Note: the PDK is modified. The flow below ran on ASAP7 with modified .lib files, in which the cells' delays, pin capacitances and power were randomly rescaled. The results are therefore not those of the original ASAP7. The other PDK files (.lef, .gds, wire RC) are unchanged.

### config.mk
export PLATFORM = asap7
export DESIGN_NAME = display_scan
export DESIGN_NICKNAME = d
export VERILOG_FILES = /design/src/rtl/display_scan.sv
export SDC_FILE = /design/constraint.sdc
export NUM_CORES = 1
export LEC_CHECK = 0
export ABC_AREA = 1
export ABC_CLOCK_PERIOD_IN_PS = 370
export BUFFER_PORTS_ARGS = -buffer_cell BUFx2_ASAP7_75t_R
export CORE_ASPECT_RATIO = 0.75
export CORE_MARGIN = 1
export CORE_UTILIZATION = 40
export CORNER = TC
export DETAILED_ROUTE_END_ITERATION = 12
export PLACE_DENSITY_LB_ADDON = 0.1
export SYNTH_ARGS = -nofsm -noshare
export SYNTH_HDL_FRONTEND = slang
export SYNTH_SLANG_ARGS = --single-unit
export TC_NLDM_LIB_FILES = /design/modified/asap7sc7p5t_AO_RVT_TT_nldm_211120.lib /design/modified/asap7sc7p5t_INVBUF_RVT_TT_nldm_220122.lib /design/modified/asap7sc7p5t_OA_RVT_TT_nldm_211120.lib /design/modified/asap7sc7p5t_SIMPLE_RVT_TT_nldm_211120.lib /design/modified/asap7sc7p5t_SEQ_RVT_TT_nldm_220123.lib
### constraint.sdc
# times in ps, capacitances in fF
create_clock -name Clock -period 370 [get_ports Clock]
set_input_delay 111 -clock Clock [delete_from_list [all_inputs] [get_ports Clock]]
set_output_delay 111 -clock Clock [all_outputs]
set_load 2 [all_outputs]
### src/rtl/display_scan.sv
// display_scan: time-multiplexes two 7-segment digits with dead-time blanking,
// per-frame pulse and alarm-driven blinking.
module display_scan #(
  parameter int DIV        = 50000,
  parameter int BLANK      = 1000,
  parameter int BLINK_LOG2 = 4
) (
  input  logic       Clock,
  input  logic       Reset_n,
  input  logic [6:0] SegCaixa,
  input  logic [6:0] SegAcio,
  input  logic       Alarme,
  output logic       ChaveSeletora,
  output logic [1:0] Anodo,
  output logic [6:0] Segmentos,
  output logic       FrameTick
);
  typedef enum logic [1:0] {BLANK_C, SHOW_C, BLANK_A, SHOW_A} state_t;
  state_t      state, stateNext;
  logic [15:0] phase;
  logic [7:0]  frameCnt;
  logic        alarmLatched, done, leaving, blink;
  logic [1:0]  anodoNext;
  logic [6:0]  segNext;
  always_comb begin
    done      = phase == ((state == SHOW_C || state == SHOW_A) ? 16'(DIV - 1) : 16'(BLANK - 1));
    stateNext = done ? state_t'(state + 2'd1) : state;
    leaving   = done && state == SHOW_A;
    blink     = alarmLatched && frameCnt[BLINK_LOG2];
    // Segments only change on state entry, so mid-show input changes are ignored.
    segNext   = !done ? Segmentos : stateNext == SHOW_C ? SegCaixa : stateNext == SHOW_A ? SegAcio : 7'h00;
    anodoNext = blink ? 2'b11 : stateNext == SHOW_C ? 2'b10 : stateNext == SHOW_A ? 2'b01 : 2'b11;
  end
  always_ff @(posedge Clock or negedge Reset_n) begin
    if (!Reset_n) begin
      state         <= BLANK_C;
      phase         <= '0;
      frameCnt      <= '0;
      alarmLatched  <= 1'b0;
      ChaveSeletora <= 1'b0;
      Anodo         <= 2'b11;
      Segmentos     <= 7'h00;
      FrameTick     <= 1'b0;
    end else begin
      state         <= stateNext;
      phase         <= done ? '0 : phase + 16'd1;
      frameCnt      <= frameCnt + 8'(leaving);
      alarmLatched  <= leaving ? Alarme : alarmLatched;
      ChaveSeletora <= stateNext[1];
      Anodo         <= anodoNext;
      Segmentos     <= segNext;
      FrameTick     <= leaving;
    end
  end
endmodule

### asap7_excerpts/config.mk
# From asap7/config.mk (excerpt)
# A value set with ?= is a default, which the design's own settings replace.
export DONT_USE_CELLS          = *x1p*_ASAP7* *xp*_ASAP7*
export DONT_USE_CELLS          += SDF* ICG*
export IO_PLACER_H             ?= M4
export IO_PLACER_V             ?= M5
export MIN_ROUTING_LAYER       ?= M2
export MIN_CLK_ROUTING_LAYER   ?= M4
export MAX_ROUTING_LAYER       ?= M7
### asap7_excerpts/tech.lef
# From asap7/lef/asap7_tech_1x_201209.lef (excerpt)
LAYER M1
  TYPE ROUTING ;
  DIRECTION VERTICAL ;
  PITCH 0.036 ;
  WIDTH 0.018 ;
END M1
LAYER M2
  TYPE ROUTING ;
  DIRECTION HORIZONTAL ;
  WIDTH 0.018 ;
  PITCH 0.045 0.036 ;
END M2
LAYER M3
  TYPE ROUTING ;
  DIRECTION VERTICAL ;
  PITCH 0.036 ;
  WIDTH 0.018 ;
END M3
LAYER M4
  TYPE ROUTING ;
  DIRECTION HORIZONTAL ;
  PITCH 0.048 ;
  WIDTH 0.024 ;
END M4
LAYER M5
  TYPE ROUTING ;
  DIRECTION VERTICAL ;
  PITCH 0.048 ;
  WIDTH 0.024 ;
END M5
LAYER M6
  TYPE ROUTING ;
  DIRECTION HORIZONTAL ;
  PITCH 0.064 ;
  WIDTH 0.032 ;
END M6
LAYER M7
  TYPE ROUTING ;
  DIRECTION VERTICAL ;
  PITCH 0.064 ;
  WIDTH 0.032 ;
  TYPE ROUTING ;
  DIRECTION VERTICAL ;
END M7
# From asap7/lef/asap7sc7p5t_28_R_1x_220121a.lef (excerpt)
SITE asap7sc7p5t
  CLASS CORE ;
  SIZE 0.054 BY 0.270 ;
END asap7sc7p5t
### asap7_excerpts/setRC.tcl
# From asap7/setRC.tcl (excerpt)
# kohm/um and fF/um, for estimates until the routed wires are extracted.
set_layer_rc -layer M2 -resistance 4.62311E-02 -capacitance 1.84542E-01
set_layer_rc -layer M3 -resistance 3.63251E-02 -capacitance 1.53955E-01
set_layer_rc -layer M4 -resistance 2.03083E-02 -capacitance 1.89434E-01
set_layer_rc -layer M5 -resistance 1.93005E-02 -capacitance 1.71593E-01
set_layer_rc -layer M6 -resistance 1.18619E-02 -capacitance 1.76146E-01
set_layer_rc -layer M7 -resistance 1.25311E-02 -capacitance 1.47030E-01
set_wire_rc -signal -resistance 3.23151E-02 -capacitance 1.73323E-01
set_wire_rc -clock -resistance 5.13971E-02 -capacitance 1.44549E-01
### asap7_excerpts/modified/cells.lib
/* modified .lib (not the original values) */
/* Excerpt of the modified library that the flow read. It holds, for a selection of cell families,
   the type with the most instances after synthesis of the first run. Some cells of the worst setup
   path after layout of the first run are included. Some of that path's arcs have their delay table,
   with only the index points near the path's slews and loads. Of an arc's conditions, only those
   that set its delay on the path are kept. The other tables are samples, cut to their first index
   points. Units and nominal conditions, the same in each file, are given once. Everything else is
   left out. */
/* /design/modified/asap7sc7p5t_AO_RVT_TT_nldm_211120.lib (modified) */
library (asap7sc7p5t_AO_RVT_TT_nldm_211120) {
  delay_model : table_lookup;
  capacitive_load_unit (1,ff);
  leakage_power_unit : "1pW";
  time_unit : "1ps";
  voltage_unit : "1V";
  input_threshold_pct_fall : 50;
  input_threshold_pct_rise : 50;
  nom_voltage : 0.7;
  output_threshold_pct_fall : 50;
  output_threshold_pct_rise : 50;
  slew_lower_threshold_pct_fall : 10;
  slew_lower_threshold_pct_rise : 10;
  slew_upper_threshold_pct_fall : 90;
  slew_upper_threshold_pct_rise : 90;
  lu_table_template (delay_template_7x7_x1) {
    variable_1 : input_net_transition;
    variable_2 : total_output_net_capacitance;
  }
  cell (AO21x1_ASAP7_75t_R) {
    area : 0.08748;
    leakage_power () {
      value : 145.6;
    }
    pin (Y) {
      direction : output;
      function : "(A1 * A2) + (B)";
      timing () {
        related_pin : "A1";
        timing_sense : positive_unate;
        timing_type : combinational;
        cell_rise (delay_template_7x7_x1) {
          index_1 ("5, 10, 20");
          index_2 ("0.72, 1.44, 2.88");
          values ( \
            "24.7379, 29.5933, 38.4161", \
            "26.3816, 31.2347, 40.0494", \
            "29.401, 34.2592, 43.0919" \
          );
        }
      }
    }
    pin (A1) {
      direction : input;
      capacitance : 0.622748;
      rise_capacitance : 0.622748;
      fall_capacitance : 0.613176;
    }
    pin (A2) {
      direction : input;
      capacitance : 0.638422;
      rise_capacitance : 0.638422;
      fall_capacitance : 0.637963;
    }
    pin (B) {
      direction : input;
      capacitance : 0.639225;
      rise_capacitance : 0.632251;
      fall_capacitance : 0.639225;
    }
  }
}
/* /design/modified/asap7sc7p5t_INVBUF_RVT_TT_nldm_220122.lib (modified) */
library (asap7sc7p5t_INVBUF_RVT_TT_nldm_211120) {
  lu_table_template (delay_template_7x7_x1) {
    variable_1 : input_net_transition;
    variable_2 : total_output_net_capacitance;
  }
  power_lut_template (power_template_7x7_x1) {
    variable_1 : input_transition_time;
    variable_2 : total_output_net_capacitance;
  }
  cell (BUFx3_ASAP7_75t_R) {
    area : 0.08748;
    leakage_power () {
      value : 165.755;
    }
    pin (Y) {
      direction : output;
      function : "A";
      timing () {
        related_pin : "A";
        timing_sense : positive_unate;
        timing_type : combinational;
        cell_rise (delay_template_7x7_x1) {
          index_1 ("5, 10, 20");
          index_2 ("1.44, 2.88");
          values ( \
            "23.924, 27.6791", \
            "26.6885, 30.4248", \
            "31.8229, 35.5221" \
          );
        }
      }
    }
    pin (A) {
      direction : input;
      capacitance : 0.635886;
      rise_capacitance : 0.635886;
      fall_capacitance : 0.635862;
    }
  }
  cell (INVx1_ASAP7_75t_R) {
    area : 0.04374;
    leakage_power () {
      value : 61.3906;
    }
    pin (Y) {
      direction : output;
      function : "!A";
      internal_power () {
        related_pin : "A";
        rise_power (power_template_7x7_x1) {
          index_1 ("5, 10");
          index_2 ("0.72, 1.44");
          values ( \
            "0.133734, 0.137233", \
            "0.127861, 0.131162" \
          );
        }
      }
    }
    pin (A) {
      direction : input;
      capacitance : 0.818305;
      rise_capacitance : 0.818305;
      fall_capacitance : 0.817934;
    }
  }
  cell (INVx3_ASAP7_75t_R) {
    area : 0.0729;
    pin (Y) {
      direction : output;
      function : "!A";
      timing () {
        related_pin : "A";
        timing_sense : negative_unate;
        timing_type : combinational;
        cell_fall (delay_template_7x7_x1) {
          index_1 ("40, 80");
          index_2 ("1.44, 2.88");
          values ( \
            "12.2098, 16.2648", \
            "15.7668, 21.4198" \
          );
        }
      }
    }
    pin (A) {
      direction : input;
      capacitance : 2.33226;
      rise_capacitance : 2.33078;
      fall_capacitance : 2.33226;
    }
  }
}
/* /design/modified/asap7sc7p5t_OA_RVT_TT_nldm_211120.lib (modified) */
library (asap7sc7p5t_OA_RVT_TT_nldm_211120) {
  lu_table_template (delay_template_7x7_x1) {
    variable_1 : input_net_transition;
    variable_2 : total_output_net_capacitance;
  }
  power_lut_template (power_template_7x7_x1) {
    variable_1 : input_transition_time;
    variable_2 : total_output_net_capacitance;
  }
  cell (OAI21x1_ASAP7_75t_R) {
    area : 0.11664;
    leakage_power () {
      value : 109.266;
    }
    pin (Y) {
      direction : output;
      function : "(!A1 * !A2) + (!B)";
      timing () {
        related_pin : "A2";
        timing_sense : negative_unate;
        timing_type : combinational;
        cell_rise (delay_template_7x7_x1) {
          index_1 ("20, 40");
          index_2 ("1.44, 2.88");
          values ( \
            "17.5529, 23.3132", \
            "21.8401, 28.4665" \
          );
        }
      }
      internal_power () {
        related_pin : "B";
        when : "(!A1 * A2)";
        rise_power (power_template_7x7_x1) {
          index_1 ("5, 10");
          index_2 ("0.72, 1.44");
          values ( \
            "0.319615, 0.323048", \
            "0.310305, 0.316522" \
          );
        }
      }
    }
    pin (A1) {
      direction : input;
      capacitance : 1.1124;
      rise_capacitance : 1.1124;
      fall_capacitance : 1.09705;
    }
    pin (A2) {
      direction : input;
      capacitance : 0.952497;
      rise_capacitance : 0.952497;
      fall_capacitance : 0.952422;
    }
    pin (B) {
      direction : input;
      capacitance : 1.25069;
      rise_capacitance : 1.24855;
      fall_capacitance : 1.25069;
    }
  }
}
/* /design/modified/asap7sc7p5t_SIMPLE_RVT_TT_nldm_211120.lib (modified) */
library (asap7sc7p5t_SIMPLE_RVT_TT_nldm_211120) {
  lu_table_template (delay_template_7x7_x1) {
    variable_1 : input_net_transition;
    variable_2 : total_output_net_capacitance;
  }
  cell (AND3x1_ASAP7_75t_R) {
    area : 0.08748;
    leakage_power () {
      value : 104.79;
    }
    pin (Y) {
      direction : output;
      function : "(A * B * C)";
      timing () {
        related_pin : "A";
        timing_sense : positive_unate;
        timing_type : combinational;
        cell_fall (delay_template_7x7_x1) {
          index_1 ("5, 10, 20");
          index_2 ("0.72, 1.44");
          values ( \
            "16.2972, 19.4269", \
            "18.4494, 21.5798", \
            "22.3624, 25.52" \
          );
        }
      }
    }
    pin (A) {
      direction : input;
      capacitance : 0.684116;
      rise_capacitance : 0.683358;
      fall_capacitance : 0.684116;
    }
    pin (B) {
      direction : input;
      capacitance : 0.641497;
      rise_capacitance : 0.641497;
      fall_capacitance : 0.627677;
    }
    pin (C) {
      direction : input;
      capacitance : 0.640656;
      rise_capacitance : 0.640656;
      fall_capacitance : 0.625561;
    }
  }
  cell (NAND2x1_ASAP7_75t_R) {
    area : 0.08748;
    leakage_power () {
      value : 97.622;
    }
    pin (Y) {
      direction : output;
      function : "(!A) + (!B)";
      timing () {
        related_pin : "B";
        timing_sense : negative_unate;
        timing_type : combinational;
        cell_rise (delay_template_7x7_x1) {
          index_1 ("40, 80, 160");
          index_2 ("0.72, 1.44");
          values ( \
            "25.2418, 31.9675", \
            "34.2968, 43.589", \
            "47.5646, 60.0538" \
          );
        }
      }
    }
    pin (A) {
      direction : input;
      capacitance : 1.33675;
      rise_capacitance : 1.33675;
      fall_capacitance : 1.28786;
    }
    pin (B) {
      direction : input;
      capacitance : 1.33695;
      rise_capacitance : 1.33494;
      fall_capacitance : 1.33695;
    }
  }
  cell (NOR2x1_ASAP7_75t_R) {
    area : 0.08748;
    leakage_power () {
      value : 89.4485;
    }
    pin (Y) {
      direction : output;
      function : "(!A * !B)";
    }
    pin (A) {
      direction : input;
      capacitance : 0.921251;
      rise_capacitance : 0.886644;
      fall_capacitance : 0.921251;
    }
    pin (B) {
      direction : input;
      capacitance : 0.935806;
      rise_capacitance : 0.935806;
      fall_capacitance : 0.933533;
    }
  }
  cell (NOR3x2_ASAP7_75t_R) {
    area : 0.2916;
    pin (Y) {
      direction : output;
      function : "(!A * !B * !C)";
      timing () {
        related_pin : "B";
        timing_sense : negative_unate;
        timing_type : combinational;
        cell_fall (delay_template_7x7_x1) {
          index_1 ("20, 40");
          index_2 ("5.76, 11.52, 23.04");
          values ( \
            "27.7871, 39.2797, 62.0521", \
            "36.0782, 47.976, 70.1762" \
          );
        }
      }
    }
    pin (A) {
      direction : input;
      capacitance : 2.44982;
      rise_capacitance : 2.44982;
      fall_capacitance : 2.44261;
    }
    pin (B) {
      direction : input;
      capacitance : 2.39581;
      rise_capacitance : 2.30204;
      fall_capacitance : 2.39581;
    }
    pin (C) {
      direction : input;
      capacitance : 2.2101;
      rise_capacitance : 2.10605;
      fall_capacitance : 2.2101;
    }
  }
  cell (OR3x1_ASAP7_75t_R) {
    area : 0.08748;
    leakage_power () {
      value : 101.75;
    }
    pin (Y) {
      direction : output;
      function : "(A) + (B) + (C)";
      timing () {
        related_pin : "A";
        timing_sense : positive_unate;
        timing_type : combinational;
        cell_rise (delay_template_7x7_x1) {
          index_1 ("5, 10");
          index_2 ("0.72, 1.44, 2.88");
          values ( \
            "15.5665, 19.147, 25.9514", \
            "17.5271, 21.1008, 27.916" \
          );
        }
      }
    }
    pin (A) {
      direction : input;
      capacitance : 0.567849;
      rise_capacitance : 0.567849;
      fall_capacitance : 0.565836;
    }
    pin (B) {
      direction : input;
      capacitance : 0.53094;
      rise_capacitance : 0.520073;
      fall_capacitance : 0.53094;
    }
    pin (C) {
      direction : input;
      capacitance : 0.531214;
      rise_capacitance : 0.519334;
      fall_capacitance : 0.531214;
    }
  }
  cell (TIEHIx1_ASAP7_75t_R) {
    area : 0.04374;
    leakage_power () {
      value : 1.23633;
    }
    pin (H) {
      direction : output;
      function : "1";
    }
  }
  cell (XOR2x2_ASAP7_75t_R) {
    area : 0.16038;
    leakage_power () {
      value : 397.23;
    }
    pin (Y) {
      direction : output;
      function : "(A * !B) + (!A * B)";
      timing () {
        related_pin : "B";
        timing_sense : negative_unate;
        timing_type : combinational;
        when : "A";
        cell_rise (delay_template_7x7_x1) {
          index_1 ("40, 80, 160");
          index_2 ("5.76, 11.52");
          values ( \
            "56.6754, 69.1051", \
            "65.4042, 77.8898", \
            "77.9855, 90.5028" \
          );
        }
      }
    }
    pin (A) {
      direction : input;
      capacitance : 0.911629;
      rise_capacitance : 0.830756;
      fall_capacitance : 0.911629;
    }
    pin (B) {
      direction : input;
      capacitance : 0.962311;
      rise_capacitance : 0.962311;
      fall_capacitance : 0.954694;
    }
  }
}
/* /design/modified/asap7sc7p5t_SEQ_RVT_TT_nldm_220123.lib (modified) */
library (asap7sc7p5t_SEQ_RVT_TT_nldm_220123) {
  lu_table_template (delay_template_7x7) {
    variable_1 : input_net_transition;
    variable_2 : total_output_net_capacitance;
  }
  power_lut_template (passive_power_template_7x1) {
    variable_1 : input_transition_time;
  }
  cell (DFFASRHQNx1_ASAP7_75t_R) {
    area : 0.37908;
    leakage_power () {
      value : 473.23;
    }
    pin (QN) {
      direction : output;
      function : "IQN";
      timing () {
        related_pin : "CLK";
        timing_sense : non_unate;
        timing_type : rising_edge;
        cell_fall (delay_template_7x7) {
          index_1 ("20, 40, 80");
          index_2 ("2.88, 5.76, 11.52, 23.04");
          values ( \
            "84.5983, 100.313, 125.61, 170.976", \
            "91.2295, 106.949, 132.264, 177.594", \
            "100.848, 116.572, 141.891, 187.233" \
          );
        }
      }
    }
    pin (CLK) {
      direction : input;
      capacitance : 0.578624;
      rise_capacitance : 0.578624;
      fall_capacitance : 0.57637;
      internal_power () {
        when : "(!D * !RESETN * !SETN * !QN)";
        rise_power (passive_power_template_7x1) {
          index_1 ("5, 10, 20");
          values ( \
            "0.213611, 0.211286, 0.207382" \
          );
        }
      }
    }
    pin (D) {
      direction : input;
      capacitance : 0.702099;
      rise_capacitance : 0.702099;
      fall_capacitance : 0.698444;
    }
    pin (RESETN) {
      direction : input;
      capacitance : 0.924737;
      rise_capacitance : 0.924737;
      fall_capacitance : 0.921655;
    }
    pin (SETN) {
      direction : input;
      capacitance : 1.34931;
      rise_capacitance : 1.34655;
      fall_capacitance : 1.34931;
    }
    ff (IQN,IQNN) {
      clear : "!SETN";
      clocked_on : "CLK";
      next_state : "!D";
      preset : "!RESETN";
    }
  }
}
(results with the modified .lib)
# Word-level counts from Yosys, hierarchy flattened
# Index checks and enable logic that the tools add are counted.
[totals]
register_bits = 38
inputBits = 17
out_inout_bits = 11
word_cells = 27
[classes]
add_sub_neg = 3
n_eq_ne = 5
muxes = 8
reduce_logical = 3
[ops]
columns = ["operator", "n"]
rows = [
  ["16-bit 2-to-1 mux", 2],
  ["16-bit by 1-bit adder with 16-bit output, second input constant", 1],
  ["16-bit == test", 1],
  ["7-bit 2-to-1 mux", 2],
  ["8-bit by 1-bit adder with 8-bit output", 1],
  ["2-bit 2-to-1 mux", 4],
  ["2-bit by 1-bit == test with 1-bit output, second input constant", 2],
  ["2-bit == test, second input constant", 2],
  ["2-bit by 1-bit adder with 2-bit output, second input constant", 1],
  ["1-bit logical AND", 2],
  ["1-bit logical OR", 1],
]

# Logic depth before layout (Yosys ltp)
# Gate-level depths: netlist of the first run.
[depth]
word_depth = 9
ltp_mapped = 10
ltp_nobuf = 10

# Least setup slack after synthesis of the first run
# No wires, ideal clock.
[synth_timing]
path_type = "register to register"
from = "register state[0]"
to = "register Segmentos[0]"
setup_ps = 25.7
arrival_ps = 330.2
required_ps = 344.3
slack_ps = 14.2
path_stages_with_launch = 11
path_buffers = 2
synth_period_minus_slack_ps = 355.8
cell_sequence = "DFFASRHQNx1 -> BUFx6f -> INVx2 -> AND3x2 -> NOR2x1 -> NOR3x2 -> INVx2 -> BUFx4f -> NAND2x1 -> OAI21x1 -> INVx1"
[synth_between]
elab_chain_cells = 8
elab_cells_between_ends = 11
classes_between = "add/sub: 1; eq/ne: 5; mux: 4; reduce/logical: 1"
[synth_lines]
columns = ["element", "line", "text"]
rows = [
  ["start: declaration", "19", "state_t state, stateNext;"],
  ["start signal: assignment", "45", "state <= stateNext;"],
  ["2-bit by 1-bit == test with 1-bit output / 2-bit == test (equally long branches)", "26", "done = phase == ((state == SHOW_C || state == SHOW_A) ? 16'(DIV - 1) : 16'(BLANK - 1));"],
  ["1-bit logical OR", "26", ""],
  ["16-bit 2-to-1 mux", "26", ""],
  ["16-bit == test", "26", ""],
  ["2-bit 2-to-1 mux", "27", "stateNext = done ? state_t'(state + 2'd1) : state;"],
  ["2-bit == test", "31", "segNext = !done ? Segmentos : stateNext == SHOW_C ? SegCaixa : stateNext == SHOW_A ? SegAcio : 7'h00;"],
  ["7-bit 2-to-1 mux (2 in series)", "31", ""],
  ["end signal: assignment", "51", "Segmentos <= segNext;"],
  ["end: declaration", "15", "output logic [6:0] Segmentos,"],
]
# Several ways; a longest one is shown, not always the timed one.
# A chain may end at the register's enable or synchronous reset.

# Final worst setup path of the first run
[layout_timing]
from = "register state[0]"
to = "register Anodo[0]"
[layout_between]
elab_chain_cells = 8
elab_cells_between_ends = 10
classes_between = "add/sub: 1; eq/ne: 4; mux: 4; reduce/logical: 1"
[layout_lines]
columns = ["element", "line", "text"]
rows = [
  ["2-bit by 1-bit == test with 1-bit output / 2-bit == test (equally long branches)", "26", ""],
  ["1-bit logical OR", "26", ""],
  ["16-bit 2-to-1 mux", "26", ""],
  ["16-bit == test", "26", ""],
  ["2-bit 2-to-1 mux (*)", "27", ""],
  ["net stateNext[0]", "19", ""],
  ["2-bit by 1-bit == test with 1-bit output (*)", "32", "anodoNext = blink ? 2'b11 : stateNext == SHOW_C ? 2'b10 : stateNext == SHOW_A ? 2'b01 : 2'b11;"],
  ["2-bit 2-to-1 mux (*) (2 in series)", "32", ""],
  ["net anodoNext[0]", "23", "logic [1:0] anodoNext;"],
  ["end signal: assignment", "50", "Anodo <= anodoNext;"],
  ["end: declaration", "14", "output logic [1:0] Anodo,"],
]
# The timed path passes the listed nets; every way through them passes the cells marked *.

# Use of the excerpt's cells after synthesis of the first run
[synth_cells_by_type]
columns = ["cell_type", "n", "area_um2"]
rows = [
  ["INVx1", 57, 2.493],
  ["DFFASRHQNx1", 34, 12.889],
  ["OAI21x1", 21, 2.449],
  ["NOR2x1", 18, 1.575],
  ["AND3x1", 17, 1.487],
  ["NAND2x1", 13, 1.137],
  ["XOR2x2", 8, 1.283],
  ["AO21x1", 4, 0.350],
  ["BUFx3", 2, 0.175],
  ["OR3x1", 2, 0.175],
  ["NOR3x2", 1, 0.292],
  ["INVx3", 1, 0.073],
  ["TIEHIx1", 1, 0.044],
  ["types not in the excerpt (13)", 36, 4.141],
  ["total", 215, 28.562],
]

# Worst setup path after layout of the first run, arc by arc
# Extracted parasitics: loads include the wires, and delays are computed at the effective capacitance, not at the whole load.
[layout_path_start]
path_type = "register to register"
launch_clock_arrival_ps = 90.9
[layout_arcs]
columns = ["cell_type", "pins", "edge_in_out", "wire_delay_in_ps", "input_transition_ps", "fanout", "load_fF", "cell_delay_ps", "out_arrival_ps"]
rows = [
  ["DFFASRHQNx1", "CLK to QN", "rise to fall", 0.0, 64.1, 5, 6.67, 116.4, 207.3],
  ["NAND2x1", "B to Y", "fall to rise", 1.0, 75.5, 1, 0.99, 36.7, 245.0],
  ["NOR2x1", "B to Y", "rise to fall", 0.1, 39.1, 2, 2.02, 26.3, 271.4],
  ["OAI21x1", "A2 to Y", "fall to rise", 0.1, 29.4, 1, 2.53, 24.1, 295.6],
  ["NOR3x2", "B to Y", "rise to fall", 0.2, 32.3, 6, 8.76, 38.4, 334.3],
  ["XOR2x2", "B to Y", "fall to rise", 1.1, 52.7, 5, 8.80, 65.6, 401.0],
  ["INVx3", "A to Y", "rise to fall", 0.6, 48.4, 2, 1.52, 13.2, 414.8],
  ["AND3x1", "A to Y", "fall to fall", 0.1, 14.7, 1, 1.04, 21.7, 436.6],
  ["INVx1", "A to Y", "fall to rise", 0.1, 12.4, 1, 0.79, 10.8, 447.5],
]
[layout_path_end]
arrival_ps = 447.6
required_ps = 441.2
slack_ps = -6.4

(results with the modified .lib)
==> parameters.txt, run 1 <==
Parameter                              Value

Critical path
  Start-to-end type of the worst setup path    reg -> reg
  Worst-path cell with the longest stage delay    DFFASRHQNx1_ASAP7_75t_R
  Crit Path Max Fanout    6
  Critical path depth    8
  Data arrival time of the critical path    448 ps
  Crit. End Element    register
  Series of cell instances along the critical path    NAND2x1, NOR2x1, OAI21x1, NOR3x2, XOR2x2, INVx3, AND3x1, INVx1
  Data required time of the worst path    441 ps
  Kind of cell adding the most delay to the critical path    simple AND/OR/NAND/NOR gates
  Delay of the slowest cell on the worst path    116 ps
  Logic depth of the worst register-to-register path    8
  CP Buf/Inv Count    2
  Worst Setup Start Kind    register

Clock network
  CTS tree    built
  Level count of the clock H-tree    2
  Max Buffers Root-to-Sink    2
  Clock-pin slew on the worst setup and hold paths    64 ps
  # clock sinks    34
  Root Driver    BUFx2_ASAP7_75t_R
  Worst skew pair latency    91 ps
  Total CTS buffers    5

Routing
  M3 routed wirelength    217 um
  First-pass detailed-route iteration total    2
  Detailed Route Iter0 Violations    60
  Total Wirelength    504 um
  Vias    1935
  Max Used Layer    M5
  Wire length on M4    38 um
  ANT nets after route    0
  Wire length on M2    228 um
  Post-DR wirelength/cell    1.436 um
  Average vias per placed instance    5.513
  Final routed DRC violation total    0

Die
  Die width    11.76 um
  Vertical extent of the die    9.318 um
  Initial Utilization    0.4186
  Overall die area    109.6 um^2
  Floorplan Core Area    68.23 um^2
  I/O Pins    28
  Standard-cell row count    26

STA
  Worst clock skew on the final layout    9.360 ps
  Transition time of the tightest slew-check pin    139.1 ps
  Setup violators final    3
  Final-layout worst hold slack    33.44 ps
  Total Negative Setup Slacks    -8.670 ps
  Fmax    2657 MHz
  Number of hold violations in the final report    0
  Slew margin rel.    0.5654
  Fin crit share    1.017
  Setup repair after global routing missed its margin    yes
  Max-slew violation count    0
  Final setup slack of the worst path    -6.394 ps
  Final Critical Period    376.4 ps

Place
  Final RePlAce weighted congestion    0.5303
  HPWL after DPL    384.9 um
  # port buffers    27
  Area post-placement    34.44 um^2

Layout
  Multi-input logic area    12.73 um^2
  Fill count    383
  Net count of the finished layout    315
  Final cell area excluding filler cells    35.84 um^2
  Antenna diode count    0
  Synth-to-Final Area Change    25.47%
  Total area of sequential cells    12.89 um^2
  Share of cells above drive strength 1    0.2876

Hold path
  Class of the most critical hold timing path    in -> async

Yosys
  Number of flip-flops and latches in the synthesized netlist    34
  Number of instances in the synthesized netlist    215
  Most frequent cell after synthesis    INVx1_ASAP7_75t_R
  Fraction of the yosys area taken by sequential cells    0.4513
  Number of unique standard cell types used by synthesis    26
  Area share of the largest cell type after synthesis    0.4513
  Top cells by count, synth    INVx1_ASAP7_75t_R (57), DFFASRHQNx1_ASAP7_75t_R (34), OAI21x1_ASAP7_75t_R (21)
  Cell area after technology mapping    28.56 um^2
  Synthesized area per cell    0.1328 um^2
  Main flop type after synthesis    DFFASRHQNx1_ASAP7_75t_R
  Top cells by area, synth    DFFASRHQNx1_ASAP7_75t_R (45%), INVx1_ASAP7_75t_R (8.7%), OAI21x1_ASAP7_75t_R (8.6%)
  Synthesis Warnings    1
  Area leader, netlist    DFFASRHQNx1_ASAP7_75t_R
  Async SR Flop Fraction    1.000

Global route
  Vias in the first global route    1787
  Tot GR Track Use    0.06050
  Wire length of the first global-routing pass    833 um
  Pin count of the biggest net entering global routing    17
  Overall overflow remaining after global route    0

Run status
  Violations in the final reports    setup timing
  Outcome    complete, but fails checks

Pwr
  Leakage    33.08 nW
  Power, Total    0.0001238 W
  Power Dens Cells    3454 mW/mm^2
  VDD IR max    0.001181 V

Run
  Max-cap viol count    0
flip-flops by register name (all words and copies together), names as in the netlist:
name and flops:
phase 16, Segmentos 7, frameCnt 5, Anodo 2, ChaveSeletora 1, FrameTick 1, alarmLatched 1, state 1
cells by family (layout without fill, tap and decap cells):
family | Yosys count | in the layout | share of synthesized area
AOI/OAI and AO/OA | 31 | 31 | 0.1205
other | 1 | 34 | 0.001531
buffers and inverters | 66 | 116 | 0.1138
xor gates and xnor gates | 10 | 11 | 0.05615
and+or+nand+nor | 73 | 73 | 0.2568
DFF | 34 | 34 | 0.4513
through the flow:
stage               cells  setup WS [ps]    util
detailed placement    338          3.953  0.5047
floorplan             248          14.15       -
finish                351         -6.394  0.5252
CTS                   349         -3.990  0.5194
global placement      338          5.081  0.5047
global route          351         -21.22  0.5252
metal layers:
metal  up-vias  GRT usage
M1         777          -
M2        1048     0.1528
M3          87    0.09949
M4          23    0.02691
M5           0    0.02143
M6           0          0
M7           -          0
layout by cell type, fill, tap and decap left out:
cell / instances
AND2x2_ASAP7_75t_R: 8
AND3x1_ASAP7_75t_R: 17
AND3x2_ASAP7_75t_R: 1
AND4x1_ASAP7_75t_R: 3
AND5x1_ASAP7_75t_R: 1
AO21x1_ASAP7_75t_R: 4
AOI21x1_ASAP7_75t_R: 2
BUFx2_ASAP7_75t_R: 32
BUFx3_ASAP7_75t_R: 17
BUFx6f_ASAP7_75t_R: 3
DFFASRHQNx1_ASAP7_75t_R: 34
INVx1_ASAP7_75t_R: 57
INVx2_ASAP7_75t_R: 4
INVx3_ASAP7_75t_R: 2
INVx4_ASAP7_75t_R: 1
NAND2x1_ASAP7_75t_R: 12
NAND2x2_ASAP7_75t_R: 1
NAND3x1_ASAP7_75t_R: 1
NOR2x1_ASAP7_75t_R: 16
NOR2x2_ASAP7_75t_R: 2
NOR3x1_ASAP7_75t_R: 8
NOR3x2_ASAP7_75t_R: 1
OA21x2_ASAP7_75t_R: 4
OAI21x1_ASAP7_75t_R: 21
OR3x1_ASAP7_75t_R: 2
TIEHIx1_ASAP7_75t_R: 34
XNOR2x2_ASAP7_75t_R: 2
XOR2x1_ASAP7_75t_R: 1
XOR2x2_ASAP7_75t_R: 8
area by class of cell:
class,instances,share of cell area
sequential,34,0.3596
clock inverter,3,0.005289
multi-input combinational,115,0.3552
inverter,61,0.07730
tap,52,0.04231
timing repair buffer,47,0.1086
tie,34,0.04150
clock buffer,5,0.01017
power breakdown:
part	internal, W	switching (W)	total (W)
clock network	0.0000163	0.0000455	0.0000618
logic	0.00000309	0.00000777	0.0000109
registers	0.0000511	0	0.0000511
total	0.0000705	0.0000533	0.000124
timing repair:
item,4_1_cts,5_1_grt
setup buffers,2,2
gates cloned,1,0
pin swaps,5,3
resized for setup,3,5
endpoints found under the setup margin,13,16
hold buffers,0,0
final timing paths:
| kind | to | startpoint | slack (ps) |
|---|---|---|---|
| setup / recovery | Anodo[0] | state[0] | -6 |
| hold / removal | phase[0] | Reset_n | 33 |
| setup reg to reg | Anodo[0] | state[0] | -6 |
| hold reg to reg | alarmLatched | alarmLatched | 66 |
| max in group asynchronous | phase[6] | Reset_n | 217 |
| min in group Clock | alarmLatched | Alarme | 47 |
No activity file was read; power rests on OpenSTA's default activity.
==> run 2: changes to the inputs <==
--- a/config.mk
+++ b/config.mk
@@ -12,6 +12,7 @@
 export CORE_MARGIN = 1
 export CORE_UTILIZATION = 40
 export CORNER = TC
+export CTS_BUF_LIST = BUFx4_ASAP7_75t_R BUFx8_ASAP7_75t_R BUFx16f_ASAP7_75t_R
 export DETAILED_ROUTE_END_ITERATION = 12
 export PLACE_DENSITY_LB_ADDON = 0.1
 export SYNTH_ARGS = -nofsm -noshare
(results with the modified .lib)
==> parameters.txt, run 2 (same netlist as run 1, synthesis figures left out) <==
Parameter                              Value

Run status
  Outcome    complete, but fails checks
  Violations in the final reports    setup timing

STA
  Transition time of the tightest slew-check pin    138.7 ps (-0.3413 ps)
  Setup repair after global routing missed its margin    yes
  Slew margin rel.    0.5664 (+0.001066)
  Number of hold violations in the final report    0 (unchanged)
  Max-slew violation count    0 (unchanged)
  Setup violators final    1 (-2)
  Fin crit share    1.003 (-0.01408)
  Final setup slack of the worst path    -1.183 ps (+5.211 ps)
  Final Critical Period    371.2 ps (-5.211 ps)
  Final-layout worst hold slack    36.02 ps (+2.580 ps)
  Worst clock skew on the final layout    5.676 ps (-3.683 ps)
  Total Negative Setup Slacks    -1.183 ps (+7.487 ps)
  Fmax    2694 MHz (+1.4%)

Critical path
  Startpoint of the worst register-to-register path    state[0]
  Series of cell instances along the critical path    BUFx3, NOR2x1, AND3x1, AND3x1, AND2x2, AND3x1, XOR2x2
  Destination of the critical timing path    frameCnt[3]
  Start-to-end type of the worst setup path    reg -> reg
  Crit. Startpoint    state[0]
  Endpoint of the worst register-to-register path    frameCnt[3]
  Crit. End Element    register
  Crit Path Max Fanout    5 (-1)
  Flop2flop setup slack    -1 ps (+5 ps)
  Data required time of the worst path    444 ps (+2 ps)
  Delay of the slowest cell on the worst path    108 ps (-8 ps)
  Worst Setup Start Kind    register
  Data arrival time of the critical path    445 ps (-3 ps)
  Logic depth of the worst register-to-register path    7 (-1)
  Worst path most repeated cell    AND3x1_ASAP7_75t_R
  Worst-path cell with the longest stage delay    DFFASRHQNx1_ASAP7_75t_R

Routing
  Final routed DRC violation total    0 (unchanged)
  Vias    1913 (-1.1%)
  Detailed Route Iter0 Violations    71 (+18%)
  First-pass detailed-route iteration total    3 (+1)
  Post-DR wirelength/cell    1.443 um (+0.48%)
  ANT nets after route    0 (unchanged)
  Average vias per placed instance    5.466 (-0.85%)
  Total Wirelength    505 um (+0.20%)

Place
  # port buffers    27 (unchanged)
  Pre-CTS WS    3.953 ps (unchanged)
  Final RePlAce weighted congestion    0.5303 (unchanged)
  HPWL after DPL    384.9 um (unchanged)
  Placed cell count    338 (unchanged)

Global route
  Pin count of the biggest net entering global routing    17 (unchanged)
  Tot GR Track Use    0.05848 (-0.002021)
  Overall overflow remaining after global route    0 (unchanged)
  Vias in the first global route    1753 (-1.9%)
  Wire length of the first global-routing pass    808 um (-3.0%)

Clock network
  # clock sinks    34 (unchanged)
  Clock-pin slew on the worst setup and hold paths    39 ps (-25 ps)
  Worst skew pair latency    92 ps (about the same)
  CTS tree    built
  Max Buffers Root-to-Sink    2 (unchanged)
  Root Driver    BUFx4_ASAP7_75t_R
  Level count of the clock H-tree    2 (unchanged)
  Total CTS buffers    5 (unchanged)

Die
  Floorplan Core Area    68.23 um^2 (unchanged)
  Vertical extent of the die    9.318 um (unchanged)
  Standard-cell row count    26 (unchanged)
  Overall die area    109.6 um^2 (unchanged)
  I/O Pins    28 (unchanged)
  Initial Utilization    0.4186 (unchanged)
  Die width    11.76 um (unchanged)

Layout
  Net count of the finished layout    314 (-0.32%)
  Multi-input logic area    12.73 um^2 (unchanged)
  Most common cell after layout, fill and taps aside    INVx1_ASAP7_75t_R
  Reg with most FFs    phase
  Leading registers by flop count    phase x16, Segmentos x7, frameCnt x5
  Max FFs per register    16 (unchanged)
  Antenna diode count    0 (unchanged)
  Top library cells by usage in the layout, fill and taps aside    INVx1_ASAP7_75t_R (57), DFFASRHQNx1_ASAP7_75t_R (34), TIEHIx1_ASAP7_75t_R (34)
  Util after Layout    0.5252 (unchanged)
  Share of cells above drive strength 1    0.2852 (-0.002391)
  Total area of sequential cells    12.89 um^2 (unchanged)
  Fill count    389 (+1.6%)
  Number of cells in the finished layout apart from fillers    350 (-0.28%)
  Synth-to-Final Area Change    25.47% (unchanged)

Pwr
  VDD IR max    0.001330 V (+13%)
  Power Dens Cells    3720 mW/mm^2 (+7.7%)
  Leakage    32.86 nW (-0.68%)

Run
  Max-cap viol count    0 (unchanged)

Hold path
  Class of the most critical hold timing path    in -> async
[run 2: cell count changes in the layout (fill, tap and decap cells not counted), sizes merged]
cell	previous run	this run
BUF	52	51
[run 2: worst min path at each step]
stage	endpoint	slack, ps	cells after the start
global route	phase[0]	35	1
global placement	alarmLatched	69	1
finish	phase[0]	36	1
CTS	phase[0]	36	1
detailed placement	alarmLatched	69	1
floorplan	phase[0]	60	0
[run 2: through the flow]
step / cell area, um^2 / total power [W]
after global routing: 35.84 / 0.0001381
final: 35.84 / 0.0001333
after global placement: 34.44 / 0.00006409
after floorplan: 30.01 / 0.00005773
after detailed placement: 34.44 / 0.00006410
after CTS: 35.23 / 0.0001346
[run 2: critical path, delay by kind of cell, from the launching register on]
kind	cells	cell delay [ps]
XOR/XNOR	1	25
buffers and inverters	1	64
flip-flops	1	108
AND/OR/NAND/NOR	5	155
[run 2: layout make-up]
| class | instances | share of cell area |
|---|---|---|
| clock buffers | 5 | 0.01424 |
| clock inverters | 3 | 0.005289 |
| inverters | 61 | 0.07730 |
| multi-input cells | 115 | 0.3552 |
| flip-flops and latches | 34 | 0.3596 |
| well taps | 52 | 0.04231 |
| tie cells | 34 | 0.04150 |
| repair buffers | 46 | 0.1046 |
[run 2: where the power goes]
group | internal [W] | switching (W) | total (W)
registers | 0.0000512 | 0 | 0.0000512
logic | 0.00000308 | 0.00000777 | 0.0000109
clock network | 0.0000262 | 0.0000451 | 0.0000713
total | 0.0000804 | 0.0000529 | 0.000133
[run 2: per-layer routing]
layer,wire length (um),up-vias,GRT usage,part of all wire
M7,0,-,0,0
M6,0,0,0,0
M5,17,0,0.01799,0.034
M4,35,22,0.02691,0.069
M3,218,77,0.09666,0.43
M2,233,1038,0.1487,0.46
M1,-,776,-,-
[run 2: timing repair]
item	in CTS	in global routing
setup buffers	1	2
cloned	0	1
hold buffers	0	0
endpoints found under the setup margin	2	13
pin swaps	2	9
resized for setup	0	7
==> run 3: changes to the inputs <==
--- a/config.mk
+++ b/config.mk
@@ -7,14 +7,13 @@
 export LEC_CHECK = 0
 export ABC_AREA = 1
 export ABC_CLOCK_PERIOD_IN_PS = 370
-export BUFFER_PORTS_ARGS = -buffer_cell BUFx2_ASAP7_75t_R
 export CORE_ASPECT_RATIO = 0.75
 export CORE_MARGIN = 1
 export CORE_UTILIZATION = 40
 export CORNER = TC
 export CTS_BUF_LIST = BUFx4_ASAP7_75t_R BUFx8_ASAP7_75t_R BUFx16f_ASAP7_75t_R
 export DETAILED_ROUTE_END_ITERATION = 12
-export PLACE_DENSITY_LB_ADDON = 0.1
+export DONT_BUFFER_PORTS = 1
 export SYNTH_ARGS = -nofsm -noshare
 export SYNTH_HDL_FRONTEND = slang
 export SYNTH_SLANG_ARGS = --single-unit
(results with the modified .lib)
==> parameters.txt, run 3 (same netlist as run 1, synthesis figures left out) <==
Parameter                              Value

Die
  Die width    11.76 um (unchanged)
  Overall die area    109.6 um^2 (unchanged)
  Floorplan Core Area    68.23 um^2 (unchanged)
  Initial Utilization    0.4186 (unchanged)
  I/O Pins    28 (unchanged)
  Standard-cell row count    26 (unchanged)
  Vertical extent of the die    9.318 um (unchanged)

Pwr
  VDD IR max    0.001417 V (+6.6%)
  Leakage    30.65 nW (-6.7%)
  Power Dens Cells    4066 mW/mm^2 (+9.3%)

Routing
  Final routed DRC violation total    0 (unchanged)
  Vias    1822 (-4.8%)
  Average vias per placed instance    5.658 (+3.5%)
  Post-DR wirelength/cell    1.506 um (+4.4%)
  Detailed Route Iter0 Violations    28 (-61%)
  First-pass detailed-route iteration total    3 (unchanged)
  ANT nets after route    0 (unchanged)
  Total Wirelength    485 um (-4.0%)

Layout
  Total area of sequential cells    12.89 um^2 (unchanged)
  Leading registers by flop count    phase x16, Segmentos x7, frameCnt x5
  Multi-input logic area    12.61 um^2 (-0.92%)
  Top library cells by usage in the layout, fill and taps aside    INVx1_ASAP7_75t_R (57), DFFASRHQNx1_ASAP7_75t_R (34), TIEHIx1_ASAP7_75t_R (34)
  Most common cell after layout, fill and taps aside    INVx1_ASAP7_75t_R
  Net count of the finished layout    286 (-8.9%)
  Number of cells in the finished layout apart from fillers    322 (-8.0%)
  Fill count    368 (-5.4%)
  Antenna diode count    0 (unchanged)
  Synth-to-Final Area Change    18.43%
  Share of cells above drive strength 1    0.2037 (-0.08153)
  Reg with most FFs    phase
  Max FFs per register    16 (unchanged)

Global route
  Overall overflow remaining after global route    0 (unchanged)
  Tot GR Track Use    0.05619 (-0.002289)
  Pin count of the biggest net entering global routing    35 (+18)
  Wire length of the first global-routing pass    781 um (-3.3%)
  Vias in the first global route    1643 (-6.3%)

STA
  Number of hold violations in the final report    0 (unchanged)
  Transition time of the tightest slew-check pin    88.33 ps (-50.41 ps)
  Setup violators final    0 (-1)
  Worst clock skew on the final layout    5.221 ps (-0.4557 ps)
  Fmax    2734 MHz (+1.5%)
  Final Critical Period    365.8 ps (-5.353 ps)
  Max-slew violation count    0 (unchanged)
  Fin crit share    0.9887 (-0.01447)
  Setup repair after global routing missed its margin    yes
  Final-layout worst hold slack    20.15 ps (-15.87 ps)
  Slew margin rel.    0.7240 (+0.1575)

Clock network
  Max Buffers Root-to-Sink    2 (unchanged)
  Root Driver    BUFx4_ASAP7_75t_R
  Total CTS buffers    5 (unchanged)
  CTS tree    built
  Worst skew pair latency    91 ps (about the same)
  Clock-pin slew on the worst setup and hold paths    36 ps (-3 ps)
  Level count of the clock H-tree    2 (unchanged)
  # clock sinks    34 (unchanged)

Run
  Max-cap viol count    0 (unchanged)

Place
  Placed cell count    307 (-9.2%)
  # port buffers    0 (-100%)
  Final RePlAce weighted congestion    0.5257 (-0.87%)
  HPWL after DPL    357.7 um (-7.1%)

Critical path
  Flop2flop setup slack    4 ps (+5 ps)
  Logic depth of the worst register-to-register path    8 (+1)
  Data required time of the worst path    443 ps (about the same)
  Worst Setup Start Kind    register
  Start-to-end type of the worst setup path    reg -> reg
  Crit. End Element    register
  Crit Path Max Fanout    7 (+2)
  Data arrival time of the critical path    439 ps (-6 ps)

Hold path
  Cell depth of the worst min-delay path    2
  Class of the most critical hold timing path    in -> reg

Run status
  Outcome    finished clean
-- run 3: what timing repair did --
action | in CTS | in global routing
setup buffers | 1 | 3
cloned | 0 | 2
endpoints found under the hold margin | 34 | 0
hold buffers | 1 | 0
pin swaps | 2 | 11
endpoints found under the setup margin | 7 | 15
-- run 3: critical path, stage by stage, from the launching register on --
cell and delay, ps:
DFFASRHQNx1_ASAP7_75t_R 108, NAND2x1_ASAP7_75t_R 36, NOR2x1_ASAP7_75t_R 26, OAI21x1_ASAP7_75t_R 25, NOR3x2_ASAP7_75t_R 38, XOR2x2_ASAP7_75t_R 65, INVx3_ASAP7_75t_R 13, AND3x1_ASAP7_75t_R 21
INVx1_ASAP7_75t_R 12
-- run 3: per-layer routing --
layer  track usage  routed length [um]
M2          0.1404                 216
M3         0.08985                 201
M4         0.03281                  49
M5         0.01684                  17
M6               0                   0
M7               0                   0
-- run 3: final cells by class --
type,count,area share
Sequential cell,34,0.3810
Multi-Input combinational cell,115,0.3728
Inverter,61,0.08190
Timing Repair Buffer,18,0.05043
Tap cell,52,0.04483
Tie cell,34,0.04397
Clock buffer,7,0.02328
Clock inverter,1,0.001724
-- run 3: metrics by stage --
stage | power [W] | utilization | TNS [ps] | setup slack (ps) | area [um^2]
2_1_floorplan | 0.00005773 | - | 0 | 14.15 | 30.01
3_3_place_gp | 0.00005785 | 0.4699 | 0 | 2.517 | 32.06
3_5_place_dp | 0.00005783 | 0.4699 | -6.047 | -3.298 | 32.06
4_1_cts | 0.0001387 | 0.4865 | -3.858 | -1.716 | 33.20
5_1_grt | 0.0001425 | 0.4957 | -51.41 | -10.03 | 33.83
6_report | 0.0001375 | 0.4957 | 0 | 4.170 | 33.83
-- run 3: worst paths after layout --
kind	from	end
max	state[0]	Anodo[0]
min	Alarme	alarmLatched
max reg2reg	state[0]	Anodo[0]
min reg2reg	phase[0]	phase[0]
max in group asynchronous	Reset_n	Anodo[1]
min in group asynchronous	Reset_n	phase[1]
-- run 3: power by group --
part | leakage, nW | switching, W | internal, W
clock network | 0.835 | 0.0000413 | 0.0000373
registers | 8.51 | 0 | 0.0000512
logic | 21.3 | 0.00000675 | 0.000000937
